$ cat config.mk
export PLATFORM = ihp-sg13g2
export DESIGN_NAME = fp_special_result_packer
export DESIGN_NICKNAME = d
export VERILOG_FILES = /design/src/rtl/fp_special_result_packer.sv
export SDC_FILE = /design/constraint.sdc
export NUM_CORES = 1
export LEC_CHECK = 0
export BUFFER_PORTS_ARGS = -buffer_cell sg13g2_buf_2
export CAP_MARGIN = 0
export CELL_PAD_IN_SITES_DETAIL_PLACEMENT = 0
export CELL_PAD_IN_SITES_GLOBAL_PLACEMENT = 1
export CORE_UTILIZATION = 43
export DETAILED_ROUTE_END_ITERATION = 10
export GPL_TIMING_DRIVEN = 0
export HOLD_SLACK_MARGIN = 0.05
export PLACE_DENSITY = 0.89
export REMOVE_ABC_BUFFERS = 1
export SYNTH_ARGS = -nofsm -noshare
export SYNTH_HDL_FRONTEND = slang
export SYNTH_SLANG_ARGS = --single-unit
$ cat constraint.sdc
create_clock -name i_clk -period 2.5 [get_ports i_clk]
set_input_delay 0.125 -clock i_clk [delete_from_list [all_inputs] [get_ports i_clk]]
set_output_delay 0.125 -clock i_clk [all_outputs]
set_load 0.03 [all_outputs]
$ cat src/rtl/fp_special_result_packer.sv
// Output stage of the FP32 adder datapath.
// Decodes the special-case detector's select codes together with the operand
// sign/exponent fields and the normal-path sum, producing a packed IEEE-754
// single-precision word through a 2-stage valid/ready pipeline. It also
// provides exception flags, a sticky illegal-code error and saturating
// NaN/overflow counters for the sort engine's statistics.
//
// Ports:
//   i_clk, i_rst               clock, asynchronous active-high reset
//   i_valid / o_ready          upstream handshake (o_ready combinational)
//   i_sel_exp, i_sel_man       detector select codes
//   i_sign_a/i_exp_a/...       operand sign and exponent fields
//   i_norm_sign/exp/man        normal-path rounded result
//   o_valid / i_ready          downstream handshake
//   o_result                   packed {sign, exp, man}
//   o_flag_nan/inf/ovf         result class flags, qualified by o_valid
//   o_err                      sticky illegal select code seen
//   i_clr_cnt                  synchronous clear of counters and o_err
//   o_cnt_nan, o_cnt_ovf       saturating exception counters
module fp_special_result_packer #(
  parameter int unsigned EXP_W = 8,
  parameter int unsigned MAN_W = 23,
  parameter int unsigned CNT_W = 16
) (
  input  logic                     i_clk,
  input  logic                     i_rst,
  input  logic                     i_valid,
  output logic                     o_ready,
  input  logic                     i_sel_exp,
  input  logic [1:0]               i_sel_man,
  input  logic                     i_sign_a,
  input  logic [EXP_W-1:0]         i_exp_a,
  input  logic                     i_sign_b,
  input  logic [EXP_W-1:0]         i_exp_b,
  input  logic                     i_norm_sign,
  input  logic [EXP_W:0]           i_norm_exp,
  input  logic [MAN_W-1:0]         i_norm_man,
  output logic                     o_valid,
  input  logic                     i_ready,
  output logic [EXP_W+MAN_W:0]     o_result,
  output logic                     o_flag_nan,
  output logic                     o_flag_inf,
  output logic                     o_flag_ovf,
  output logic                     o_err,
  input  logic                     i_clr_cnt,
  output logic [CNT_W-1:0]         o_cnt_nan,
  output logic [CNT_W-1:0]         o_cnt_ovf
);

  localparam int unsigned RES_W = 1 + EXP_W + MAN_W;

  // Result classes carried from S1 to S2
  localparam logic [2:0] K_NORM = 3'd0;
  localparam logic [2:0] K_ZERO = 3'd1;
  localparam logic [2:0] K_INF  = 3'd2;
  localparam logic [2:0] K_OVF  = 3'd3;
  localparam logic [2:0] K_NAN  = 3'd4;

  // Smallest biased exponent that no longer fits a finite result
  localparam logic [EXP_W:0] EXP_MAX = {1'b0, {EXP_W{1'b1}}};

  // Operand B's exponent is implied by the detector's select codes
  logic unused_exp_b;
  assign unused_exp_b = ^i_exp_b;

  logic             s1_vld;
  logic [2:0]       s1_kind;
  logic             s1_sign;
  logic [EXP_W-1:0] s1_exp;
  logic [MAN_W-1:0] s1_man;

  logic             s2_load;
  logic             in_fire;
  logic             out_fire;

  logic             dec_illegal;
  logic [2:0]       dec_kind;
  logic             dec_sign;

  logic [RES_W-1:0] pack;
  logic             pack_nan;
  logic             pack_inf;
  logic             pack_ovf;

  // Handshake control; o_valid doubles as the S2 valid
  assign s2_load  = ~o_valid | i_ready;
  assign o_ready  = ~s1_vld | ~o_valid | i_ready;
  assign in_fire  = i_valid & o_ready;
  assign out_fire = o_valid & i_ready;

  // Input-side decode in priority order
  always_comb begin
    dec_illegal = (i_sel_man == 2'b01) || (i_sel_exp != i_sel_man[1]);
    dec_kind    = K_NORM;
    dec_sign    = i_norm_sign;
    if (dec_illegal || (i_sel_man == 2'b11)) begin
      dec_kind = K_NAN;
      dec_sign = 1'b0;
    end else if (i_sel_man == 2'b10) begin
      dec_kind = K_INF;
      // The infinite operand supplies the sign
      dec_sign = (&i_exp_a) ? i_sign_a : i_sign_b;
    end else if (i_norm_exp >= EXP_MAX) begin
      dec_kind = K_OVF;
    end else if (i_norm_exp == '0) begin
      dec_kind = K_ZERO;
    end
  end

  // Stage 1: capture inputs and decode decision
  always_ff @(posedge i_clk or posedge i_rst) begin
    if (i_rst) begin
      s1_vld  <= 1'b0;
      s1_kind <= K_NORM;
      s1_sign <= 1'b0;
      s1_exp  <= '0;
      s1_man  <= '0;
    end else if (in_fire) begin
      s1_vld  <= 1'b1;
      s1_kind <= dec_kind;
      s1_sign <= dec_sign;
      s1_exp  <= i_norm_exp[EXP_W-1:0];
      s1_man  <= i_norm_man;
    end else if (s2_load) begin
      s1_vld  <= 1'b0;
    end
  end

  // Pack the S1 decision into the final word
  always_comb begin
    pack     = {s1_sign, s1_exp, s1_man};
    pack_nan = 1'b0;
    pack_inf = 1'b0;
    pack_ovf = 1'b0;
    case (s1_kind)
      K_NAN: begin
        pack     = {1'b0, {EXP_W{1'b1}}, 1'b1, {(MAN_W-1){1'b0}}};
        pack_nan = 1'b1;
      end
      K_INF: begin
        pack     = {s1_sign, {EXP_W{1'b1}}, {MAN_W{1'b0}}};
        pack_inf = 1'b1;
      end
      K_OVF: begin
        pack     = {s1_sign, {EXP_W{1'b1}}, {MAN_W{1'b0}}};
        pack_ovf = 1'b1;
      end
      K_ZERO: pack = {s1_sign, {EXP_W{1'b0}}, {MAN_W{1'b0}}};
      default: ;
    endcase
  end

  // Stage 2: registered result and flags, held while stalled
  always_ff @(posedge i_clk or posedge i_rst) begin
    if (i_rst) begin
      o_valid    <= 1'b0;
      o_result   <= '0;
      o_flag_nan <= 1'b0;
      o_flag_inf <= 1'b0;
      o_flag_ovf <= 1'b0;
    end else if (s2_load) begin
      o_valid <= s1_vld;
      if (s1_vld) begin
        o_result   <= pack;
        o_flag_nan <= pack_nan;
        o_flag_inf <= pack_inf;
        o_flag_ovf <= pack_ovf;
      end
    end
  end

  // Sticky error and saturating counters; clear has priority
  always_ff @(posedge i_clk or posedge i_rst) begin
    if (i_rst) begin
      o_err     <= 1'b0;
      o_cnt_nan <= '0;
      o_cnt_ovf <= '0;
    end else if (i_clr_cnt) begin
      o_err     <= 1'b0;
      o_cnt_nan <= '0;
      o_cnt_ovf <= '0;
    end else begin
      if (in_fire && dec_illegal) o_err <= 1'b1;
      if (out_fire && o_flag_nan && !(&o_cnt_nan))
        o_cnt_nan <= o_cnt_nan + CNT_W'(1);
      if (out_fire && o_flag_ovf && !(&o_cnt_ovf))
        o_cnt_ovf <= o_cnt_ovf + CNT_W'(1);
    end
  end

endmodule

==> out/qor.yml, run 1 <==
run_status:
  run_status: "finished, violations left"
  violations: "fanout limit"
routing:
  drtPass1Iterations: 4
  drt-metal2-wl_um: 10700
  drtAntennaViolNets: 0
  drcViolationCount: 0
  route.vias.total: 4196
  metal4_length_um: 358
  drt-initial-drc-count: 236
  metal3WireLength_um: 8200
  routed_wirelength_um: 19300
  route.detailed.wl_per_inst_um: 28.7
  avgViaCountPerCell: 6.25
timing:
  drv_slew: 0
  hold_viol: 0
  fanout_violations: 1
  layout_min_cycle_time_ns: 1.53
  setup_viol_count_final: 0
  tightest_slew_ns: 0.348
  post-route-period-util_pct: 61.1
  grt_setup_unrepaired: "no"
  finClkSkew_ns: 0.00540
  clock.fmax_mhz: 654
  worst_slew_margin_rel_pct: 86.1
power:
  power.net_switching_uw: 909
  power.share.combinational_pct: 11.9
  power.density_cell_area_mw_per_mm2: 405
  power_leakage_uw: 0.628
  ir_drop_mv: 5.71
  clock_power_share_pct: 31.9
  post-layout-total-power_uw: 4620
  power_report.internal_total_uw: 3710
  power.sequential.fraction_pct: 56.2
  p_sw_share_pct: 19.7
yosys:
  ys_types: 29
  postSynthRegisterBits: 105
  syn_area_mm2: 0.00891
  synth_sequential_area_ratio_pct: 57.7
  synth-compound-area-share_pct: 10.5
  synth_xor_xnor_area_share_pct: 0.163
  yosys.area_share.simple_pct: 17.8
  largest_family_of_logic_cells_by_synthesized_area: "simple AND/OR/NAND/NOR gates"
  syn-instance-count: 475
  synthesis.yosys.warnings: 1
  yosys-mux-area-fraction_pct: 7.94
  post_synth.cell_area_avg_um2: 18.8
worst_setup_path:
  cp_top_family: "buffers and inverters"
  cp_cell_sequence: "nand3b_1, nand2_1, buf_1, buf_1, mux2_1, nor2b_1"
  timing.critical_path.fanout_max: 8
  worstSetupEndpointType: "flip-flop"
  slowest_library_cell_on_the_worst_path: "sg13g2_dfrbpq_1"
  cp.depth: 6
  cp_slowest_stage_delay_ns: 0.26
  critical_path.most_common_cell: "sg13g2_buf_1"
  worst-setup-path-type: "reg2reg"
  arrival_ns: 1.70
  worstPathBufferInverterCount: 2
  crit_path_launch_type: "flip-flop"
  worst-r2r-cell-count: 6
  cp_data_required_time_ns: 2.67
floorplanning:
  start_util_pct: 44.4
  die_area_mm2: 0.0320
  standard_cell_core_area_mm2: 0.0201
  num_io_pins: 129
  num_tap_cells: 0
  die_y_um: 179
  fp.dieW_um: 179
  std_cell_rows: 37
place:
  postPlaceCellArea_mm2: 0.0101
  gp_routability_congestion: 0.558
  place_hpwl_um: 14300
  port_buffers: 120
clocking:
  cts-root-to-sink-buffers: 2
  cts_root_buffer: "sg13g2_buf_8"
  insertion_delay_ns: 0.29
  clk_pin_slew_ns: 0.03
  number_of_buffers_inserted_during_clock_tree_synthesis: 17
  cts_sinks: 105
  cts_tree: "built"
  h-tree-depth: 4
layout:
  syn_to_final_growth_pct: 28.0
  seqCellArea_mm2: 0.00514
  final_cell_area_mm2: 0.0114
  layout-drive-gt1-share_pct: 21.0
  nFillCells: 1035
  antenna_cells_inserted: 0
  final_cell_mix: "120 x sg13g2_buf_2, 105 x sg13g2_dfrbpq_1, 52 x sg13g2_inv_1, 49 x sg13g2_buf_1, 39 x sg13g2_mux2_1"
  combined_area_of_the_multi_input_logic_cells_mm2: 0.00325
  final_common_cell: "sg13g2_buf_2"
  finalNetCount: 725
global_route:
  grt_use_total_pct: 8.18
  grt_pass1_vias: 4296
  antenna_found_initial: 0
  maximum_number_of_pins_on_one_net_before_global_route_repair: 17
  wire_length_of_the_first_global_routing_pass_um: 30000
  globalRouteOverflowTotal: 0
flow_run:
  cap_violations: 0
worst_hold_path:
  hp-class: "in2reg"
  whs_path_depth: 4
flip-flops by register name, summed over array words and instances (netlist names):
signal	cells
o_flag_inf	1
s1_man	23
o_flag_ovf	1
o_flag_nan	1
o_err	1
s1_vld	1
o_result	32
s1_exp	8
o_cnt_ovf	16
o_cnt_nan	16
s1_kind	3
o_valid	1
s1_sign	1
final timing paths:
path                              start            to  slack, ns
hold reg to reg            o_result[29]  o_result[29]       0.29
setup / recovery                o_valid    s1_kind[1]       0.97
min in group asynchronous         i_rst  o_result[30]       0.33
hold / removal             i_sel_man[1]       s1_sign       0.08
setup reg to reg                o_valid    s1_kind[1]       0.97
max in group asynchronous         i_rst  o_cnt_nan[6]       1.50
power groups by stage:
stage | registers [uW] | logic, uW | clock network, uW
after detailed placement | 2610 | 520 | 0
after global routing | 2610 | 597 | 1560
after floorplan | 2720 | 191 | 0
after CTS | 2600 | 552 | 1500
after global placement | 2630 | 489 | 0
final | 2600 | 551 | 1470
metrics by stage:
step / utilization, % / worst slack [ns] / hold WS [ns] / cells / setup TNS, ns
6_report: 56.8 / 0.971 / 0.0791 / 671 / 0
3_5_place_dp: 50.2 / 0.977 / 0.277 / 614 / 0
5_1_grt: 56.8 / 0.794 / 0.0771 / 671 / 0
2_1_floorplan: - / 0.362 / 0.178 / 445 / 0
4_1_cts: 56.8 / 0.958 / 0.0597 / 671 / 0
3_3_place_gp: 48.4 / -0.317 / 0.271 / 565 / -30.26
final cells by class:
type | instances | share of cell area [%]
flip-flops and latches | 105 | 45.1
multi-input cells | 295 | 28.5
repair buffers | 202 | 17.4
clock buffers | 17 | 6.57
inverters | 45 | 2.15
clock inverters | 7 | 0.334
routing by layer:
| layer | up-vias | global-route usage (%) | part of all wire, % |
|---|---|---|---|
| Metal1 | 2155 | - | - |
| Metal2 | 1954 | 21.1 | 56 |
| Metal3 | 87 | 12.4 | 43 |
| Metal4 | 0 | 0.113 | 1.9 |
| Metal5 | - | 0 | 0 |
cell usage after synthesis, drive strengths merged:
master  instances  area [um^2]
a21o            2         25.4
a21oi          26          236
a221oi         13          189
a22oi          23          250
and2            6         54.4
and3            5         63.5
and4            8          116
buf            30          278
dfrbpq        105         5140
inv            45          245
mux2           39          708
nand2          32          232
nand2b          6         54.4
nand3          18          163
nand3b          3         38.1
nand4          15          163
nor2           20          145
nor2b          10         90.7
nor3           19          187
nor4            9          120
o21ai          26          236
or2             6         54.4
or3             6         76.2
or4             2         29.0
xnor2           1         14.5
tightest hold or removal path: stages:
cell and delay [ns]:
sg13g2_buf_2 0.07, sg13g2_inv_1 0.03, sg13g2_a21oi_1 0.05, sg13g2_o21ai_1 0.06
cell families (layout without fill, tap and decap cells):
kind of cell    count (synthesis)  in the layout
buf+inv                        75            271
compound gates                 90             90
mux                            39             39
xor+xnor                        1              1
flops                         105            105
simple gates                  165            165
timing repair:
item	in CTS	in global routing
hold buffers	33	0
setup buffers	0	0
endpoints found under the setup margin	0	0
endpoints found under the hold margin	34	0
gates resized for setup	0	0
(Power assumes the default switching activity.)
==> run 2: changes to the inputs <==
CORE_UTILIZATION = 39   (was 43)
PLACE_DENSITY = 0.86   (was 0.89)
clock period = 1.4 ns   (was 2.5 ns; I/O delays follow)
==> out/qor.yml, run 2 (same netlist as run 1, synthesis figures left out) <==
layout:
  combined_area_of_the_multi_input_logic_cells_mm2: 0.00325  # about the same
  nFillCells: 1207  # was 1035
  antenna_cells_inserted: 0  # unchanged
  final_common_cell: "sg13g2_buf_2"  # unchanged
  largest_registers: "o_result (32), s1_man (23)"  # unchanged
  instances_no_fill: 684  # was 671
  syn_to_final_growth_pct: 29.9  # was 28.0%
  seqCellArea_mm2: 0.00515  # was 0.00514 mm^2
  finish.utilization_pct: 52.1  # was 56.8%
  final_cell_mix: "133 x sg13g2_buf_2, 104 x sg13g2_dfrbpq_1, 52 x sg13g2_inv_1, 43 x sg13g2_buf_1, 39 x sg13g2_mux2_1"  # was 120 x sg13g2_buf_2, 105 x sg13g2_dfrbpq_1, 52 x sg13g2_inv_1, 49 x sg13g2_buf_1, 39 x sg13g2_mux2_1
  largest-register: "o_result"  # unchanged
  layout-drive-gt1-share_pct: 23.1  # was 21.0%
  finalNetCount: 738  # was 725
  largest_reg_flops: 32  # unchanged
worst_hold_path:
  min_from: "i_norm_exp[8]"  # was i_sel_man[1]
  timing.hold.worst_endpoint: "s1_kind[1]"  # was s1_sign
  whs_path_depth: 4  # unchanged
  hp-class: "in2reg"  # unchanged
timing:
  drv_slew: 0  # unchanged
  hold_viol: 0  # unchanged
  grt_setup_unrepaired: "no"  # unchanged
  worst_slew_margin_rel_pct: 88.7  # was 86.1%
  setup_viol_count_final: 0  # unchanged
  fanout_violations: 1  # unchanged
  clock.fmax_mhz: 777
  finClkSkew_ns: 0.00531  # was 0.00540 ns
  hold_ws_ns: 0.0774  # was 0.0791 ns
  setup_tns_ns: 0  # unchanged
  tightest_slew_ns: 0.283  # was 0.348 ns
  post-route-period-util_pct: 91.9
  layout_min_cycle_time_ns: 1.29
global_route:
  antenna_found_initial: 0  # unchanged
  maximum_number_of_pins_on_one_net_before_global_route_repair: 17  # unchanged
  grt_pass1_vias: 4290  # was 4296
  globalRouteOverflowTotal: 0  # unchanged
  wire_length_of_the_first_global_routing_pass_um: 30200  # was 30000 um
  grt_use_total_pct: 7.71  # was 8.18%
power:
  power_report.internal_total_uw: 6650  # was 3710 uW
  clock_power_share_pct: 31.7  # was 31.9%
  power.share.combinational_pct: 12.1  # was 11.9%
  power.sequential.fraction_pct: 56.2  # about the same
  power_leakage_uw: 0.751  # was 0.628 uW
  ir_drop_mv: 15.0  # was 5.71 mV
  p_sw_share_pct: 19.4  # was 19.7%
  power.density_cell_area_mw_per_mm2: 712  # was 405 mW/mm^2
  power.net_switching_uw: 1600  # was 909 uW
routing:
  drcViolationCount: 0  # unchanged
  drtPass1Iterations: 4  # unchanged
  routed_wirelength_um: 19700  # was 19300 um
  route.vias.total: 4254  # was 4196
  drtAntennaViolNets: 0  # unchanged
  metal3WireLength_um: 7990  # was 8200 um
  drt-initial-drc-count: 292  # was 236
  metal4_length_um: 372  # was 358 um
  route.detailed.wl_per_inst_um: 28.7  # about the same
  drt-metal2-wl_um: 11300  # was 10700 um
  avgViaCountPerCell: 6.22  # was 6.25
floorplanning:
  std_cell_rows: 39  # was 37
  num_tap_cells: 0  # unchanged
  die_area_mm2: 0.0347  # was 0.0320 mm^2
  num_io_pins: 129  # unchanged
  standard_cell_core_area_mm2: 0.0222  # was 0.0201 mm^2
  die_y_um: 186  # was 179 um
  fp.dieW_um: 186  # was 179 um
  start_util_pct: 40.1  # was 44.4%
worst_setup_path:
  arrival_ns: 1.48  # was 1.70 ns
  cp_cell_sequence: "dlygate4sd3_1, buf_2, nand2b_1, nand2_1, buf_1, buf_4, buf_2, buf_2, nor3_1, a21o_1"  # was nand3b_1, nand2_1, buf_1, buf_1, mux2_1, nor2b_1
  cp_data_required_time_ns: 1.59  # was 2.67 ns
  critical_path.most_common_cell: "sg13g2_buf_2"  # was sg13g2_buf_1
  worst-r2r-cell-count: 8  # was 6
  worstSetupEndpointType: "flip-flop"  # unchanged
  timing.critical_path.fanout_max: 8  # unchanged
  r2r-end: "o_result[5]"  # was s1_kind[1]
  setup.reg_to_reg.worst_slack_ns: 0.13  # was 0.97 ns
  rr_startpoint: "s1_kind[2]"  # was o_valid
  crit_path_launch_type: "input port"  # was flip-flop
  slowest_library_cell_on_the_worst_path: "sg13g2_dlygate4sd3_1"  # was sg13g2_dfrbpq_1
  cp_slowest_stage_delay_ns: 0.36  # was 0.26 ns
  worst-setup-path-type: "in2reg"  # was reg2reg
run_status:
  run_status: "finished, violations left"  # unchanged
  violations: "fanout limit"  # unchanged
place:
  place_inst: 613  # was 614
  place_hpwl_um: 14600  # was 14300 um
  gp_routability_congestion: 0.531  # was 0.558
  port_buffers: 120  # unchanged
clocking:
  cts_sinks: 105  # unchanged
  h-tree-depth: 4  # unchanged
  cts_tree: "built"  # unchanged
  cts_root_buffer: "sg13g2_buf_8"  # unchanged
  number_of_buffers_inserted_during_clock_tree_synthesis: 17  # unchanged
  insertion_delay_ns: 0.30  # was 0.29 ns
  cts-root-to-sink-buffers: 2  # unchanged
  clk_pin_slew_ns: 0.03  # about the same
flow_run:
  cap_violations: 0  # unchanged
## run 2: cell count changes in the layout (fill, tap and decap cells not counted)
| cell | before | now |
|---|---|---|
| sg13g2_buf_2 | 120 | 133 |
| sg13g2_buf_1 | 49 | 43 |
| sg13g2_dlygate4sd3_1 | 33 | 37 |
| sg13g2_buf_4 | 0 | 2 |
| sg13g2_dfrbpq_1 | 105 | 104 |
| sg13g2_dfrbpq_2 | 0 | 1 |
| sg13g2_nand2_1 | 32 | 31 |
| sg13g2_nand2_2 | 0 | 1 |
## run 2: area by class of cell
cell class                 count  area share [%]
sequential                   105            44.4
multi-input combinational    295            28.1
timing repair buffer         215            18.6
clock buffer                  17            6.47
inverter                      45            2.12
clock inverter                 7           0.329
## run 2: worst max-delay path by stage
stage | end | start | cells after the start | slack [ns]
3_5_place_dp | s1_man[20] | o_valid | 6 | -0.26
6_report | o_result[22] | i_ready | 10 | 0.11
5_1_grt | o_result[9] | s1_kind[2] | 8 | 0.01
4_1_cts | o_cnt_nan[12] | o_valid | 4 | 0.007
2_1_floorplan | o_cnt_nan[0] | i_rst | 1 | -0.68
3_3_place_gp | s1_exp[5] | i_rst | 2 | -1.39
## run 2: per-stage QoR
step | setup WS [ns] | instance area [um^2] | power, uW
3_3_place_gp | -1.39 | 9720 | 5560
4_1_cts | 0.00686 | 11500 | 8290
2_1_floorplan | -0.683 | 8630 | 5200
5_1_grt | 0.00981 | 11600 | 8520
3_5_place_dp | -0.264 | 10100 | 5590
6_report | 0.113 | 11600 | 8250
## run 2: power groups by stage
stage / Combinational [uW] / Clock (uW) / Sequential (uW)
2_1_floorplan: 340 / 0 / 4860
3_3_place_gp: 873 / 0 / 4690
3_5_place_dp: 926 / 0 / 4670
4_1_cts: 1000 / 2660 / 4630
5_1_grt: 1090 / 2770 / 4670
6_report: 999 / 2610 / 4640
## run 2: worst max-delay path, delay by kind of cell
kind	cells	cell delay (ns)
AND/OR/NAND/NOR	3	0.24
AO/OA/AOI/OAI	1	0.11
buffers and inverters	6	1.06
## run 2: metal layers
metal   vias to the layer above  part of all wire [%]  GRT usage (%)
Metal5                        -                     0              0
Metal2                     1983                    57           20.5
Metal4                        0                   1.9              0
Metal1                     2187                     -              -
Metal3                       84                    41           11.3
## run 2: timing repair
| action | in CTS | in global routing |
|---|---|---|
| pin swaps | 2 | 3 |
| endpoints found under the setup margin | 39 | 51 |
| setup buffers | 3 | 8 |
| resized for setup | 9 | 6 |
| endpoints found under the hold margin | 41 | 0 |
| hold buffers | 37 | 0 |
==> run 3: changes to the inputs <==
--- a/config.mk
+++ b/config.mk
@@ -7,3 +7,3 @@
 export LEC_CHECK = 0
-export BUFFER_PORTS_ARGS = -buffer_cell sg13g2_buf_2
+export BUFFER_PORTS_ARGS = -buffer_cell sg13g2_buf_1
 export CAP_MARGIN = 0
@@ -16,2 +16,3 @@
 export PLACE_DENSITY = 0.86
+export RECOVER_POWER = 50
 export REMOVE_ABC_BUFFERS = 1
==> constraint.sdc (replaced) <==
create_clock -name i_clk -period 1.4 [get_ports i_clk]
set_input_delay 0.28 -clock i_clk [delete_from_list [all_inputs] [get_ports i_clk]]
set_output_delay 0.28 -clock i_clk [all_outputs]
set_load 0.03 [all_outputs]
==> out/qor.yml, run 3 (same netlist as run 1, synthesis figures left out) <==
timing:
  fanout_violations: 1  # unchanged
  drv_slew: 0  # unchanged
  clock.fmax_mhz: 751  # was 777 MHz
  post-route-period-util_pct: 95.1  # was 91.9%
  worst_slew_margin_rel_pct: 87.8  # was 88.7%
  hold_ws_ns: 0.163  # was 0.0774 ns
  hold_viol: 0  # unchanged
  grt_setup_unrepaired: "no"  # unchanged
  finClkSkew_ns: 0.00674  # was 0.00531 ns
  tightest_slew_ns: 0.306  # was 0.283 ns
  setup_viol_count_final: 0  # unchanged
  layout_min_cycle_time_ns: 1.33  # was 1.29 ns
  setup_tns_ns: 0  # unchanged
worst_setup_path:
  crit_path_launch_type: "flip-flop"  # was input port
  rr_startpoint: "o_cnt_ovf[7]"  # was s1_kind[2]
  worstPathBufferInverterCount: 3  # was 6
  cp_slowest_stage_delay_ns: 0.25  # was 0.36 ns
  timing.critical_path.fanout_max: 7  # was 8
  critical_path.most_common_cell: "sg13g2_buf_1"  # was sg13g2_buf_2
  worst-setup-path-type: "reg2reg"  # was in2reg
  arrival_ns: 1.51  # was 1.48 ns
  cp_data_required_time_ns: 1.58  # was 1.59 ns
  slowest_library_cell_on_the_worst_path: "sg13g2_dfrbpq_1"  # was sg13g2_dlygate4sd3_1
  cp_top_family: "simple AND/OR/NAND/NOR gates"  # was buffers and inverters
  worst-r2r-cell-count: 7  # was 8
  setup.reg_to_reg.worst_slack_ns: 0.07  # was 0.13 ns
  worstSetupEndpointType: "flip-flop"  # unchanged
  r2r-end: "o_cnt_ovf[5]"  # was o_result[5]
  cp_cell_sequence: "nand4_1, buf_1, buf_1, nor4_2, buf_1, nor3_1, mux2_1"  # was dlygate4sd3_1, buf_2, nand2b_1, nand2_1, buf_1, buf_4, buf_2, buf_2, nor3_1, a21o_1
global_route:
  maximum_number_of_pins_on_one_net_before_global_route_repair: 17  # unchanged
  grt_use_total_pct: 7.43  # was 7.71%
  globalRouteOverflowTotal: 0  # unchanged
  antenna_found_initial: 0  # unchanged
  grt_pass1_vias: 4195  # was 4290
  wire_length_of_the_first_global_routing_pass_um: 29100  # was 30200 um
place:
  gp_routability_congestion: 0.530  # was 0.531
  port_buffers: 120  # unchanged
  place_hpwl_um: 14700  # was 14600 um
worst_hold_path:
  min_from: "i_norm_man[4]"  # was i_norm_exp[8]
  hp-class: "in2reg"  # unchanged
  whs_path_depth: 2  # was 4
  timing.hold.worst_endpoint: "s1_man[4]"  # was s1_kind[1]
layout:
  final_cell_mix: "170 x sg13g2_buf_1, 104 x sg13g2_dfrbpq_1, 52 x sg13g2_inv_1, 39 x sg13g2_mux2_1, 31 x sg13g2_nand2_1"  # was 133 x sg13g2_buf_2, 104 x sg13g2_dfrbpq_1, 52 x sg13g2_inv_1, 43 x sg13g2_buf_1, 39 x sg13g2_mux2_1
  final_common_cell: "sg13g2_buf_1"  # was sg13g2_buf_2
  finalNetCount: 704  # was 738
  largest_registers: "o_result (32), s1_man (23)"  # unchanged
  antenna_cells_inserted: 0  # unchanged
  syn_to_final_growth_pct: 20.8  # was 29.9%
  layout-drive-gt1-share_pct: 5.23  # was 23.1%
  largest_reg_flops: 32  # unchanged
  largest-register: "o_result"  # unchanged
clocking:
  cts-root-to-sink-buffers: 2  # unchanged
  cts_sinks: 105  # unchanged
  clk_pin_slew_ns: 0.03  # about the same
  h-tree-depth: 4  # unchanged
  number_of_buffers_inserted_during_clock_tree_synthesis: 17  # unchanged
  cts_root_buffer: "sg13g2_buf_8"  # unchanged
  cts_tree: "built"  # unchanged
  insertion_delay_ns: 0.30  # about the same
routing:
  drcViolationCount: 0  # unchanged
  routed_wirelength_um: 18700  # was 19700 um
  route.detailed.wl_per_inst_um: 28.8  # was 28.7 um
  route.vias.total: 4036  # was 4254
  metal3WireLength_um: 8030  # was 7990 um
  avgViaCountPerCell: 6.21  # was 6.22
  drtAntennaViolNets: 0  # unchanged
  drtPass1Iterations: 4  # unchanged
  drt-metal2-wl_um: 10400  # was 11300 um
  metal4_length_um: 280  # was 372 um
  drt-initial-drc-count: 187  # was 292
floorplanning:
  die_y_um: 186  # unchanged
  fp.dieW_um: 186  # unchanged
  std_cell_rows: 39  # unchanged
  num_tap_cells: 0  # unchanged
  start_util_pct: 40.1  # unchanged
  standard_cell_core_area_mm2: 0.0222  # unchanged
  num_io_pins: 129  # unchanged
  die_area_mm2: 0.0347  # unchanged
power:
  power_leakage_uw: 0.773  # was 0.751 uW
  ir_drop_mv: 6.22  # was 15.0 mV
  power.density_cell_area_mw_per_mm2: 754  # was 712 mW/mm^2
flow_run:
  cap_violations: 0  # unchanged
run_status:
  violations: "fanout limit"  # unchanged
  run_status: "finished, violations left"  # unchanged
-- run 3: metrics by stage --
stage,power [uW],instances,util [%],instance area (um^2),setup slack (ns)
6_report,8120,650,48.5,10800,0.0681
5_1_grt,8400,650,48.5,10800,0.00297
4_1_cts,8190,642,48.2,10700,0.0159
3_5_place_dp,5530,615,44.4,9870,-0.429
3_3_place_gp,5500,565,42.8,9510,-1.61
2_1_floorplan,5200,445,-,8630,-0.893
-- run 3: how the worst max path moves through the flow --
stage	from	to	slack (ns)	cells after the start
2_1_floorplan	i_rst	o_cnt_nan[0]	-0.89	1
3_3_place_gp	i_rst	s1_kind[1]	-1.61	2
3_5_place_dp	i_ready	s1_man[15]	-0.43	7
4_1_cts	s1_kind[2]	o_result[12]	0.02	8
5_1_grt	o_cnt_ovf[3]	o_cnt_ovf[14]	0.003	5
6_report	o_cnt_ovf[7]	o_cnt_ovf[5]	0.07	7
-- run 3: power by group --
part           switching (uW)  internal (uW)  total (uW)
clock                     893           1730        2620
sequential                131           4500        4630
combinational             560            307         868
-- run 3: worst reg2reg max path, stage delays in order, from the launching register on --
cell	delay, ns
sg13g2_dfrbpq_1	0.25
sg13g2_nand4_1	0.24
sg13g2_buf_1	0.13
sg13g2_buf_1	0.10
sg13g2_nor4_2	0.16
sg13g2_buf_1	0.14
sg13g2_nor3_1	0.06
sg13g2_mux2_1	0.13
-- run 3: layout make-up --
cell class	instances	area (um^2)
fill	1282	11500
sequential	105	5150
multi-input combinational	295	3250
timing repair buffer	181	1340
clock buffer	17	749
inverter	45	245
clock inverter	7	38.1
-- run 3: repair_timing --
action,in CTS,in global routing
gates resized for setup,8,5
setup buffers,4,8
endpoints found under the setup margin,39,48
hold buffers,0,0
pin swaps,2,3
-- run 3: per-layer routing --
layer	track usage, %	vias to the layer above	part of all wire (%)
Metal4	0.0129	2	1.5
Metal1	-	2117	-
Metal5	0	-	0.011
Metal3	11.3	65	43
Metal2	19.2	1852	56
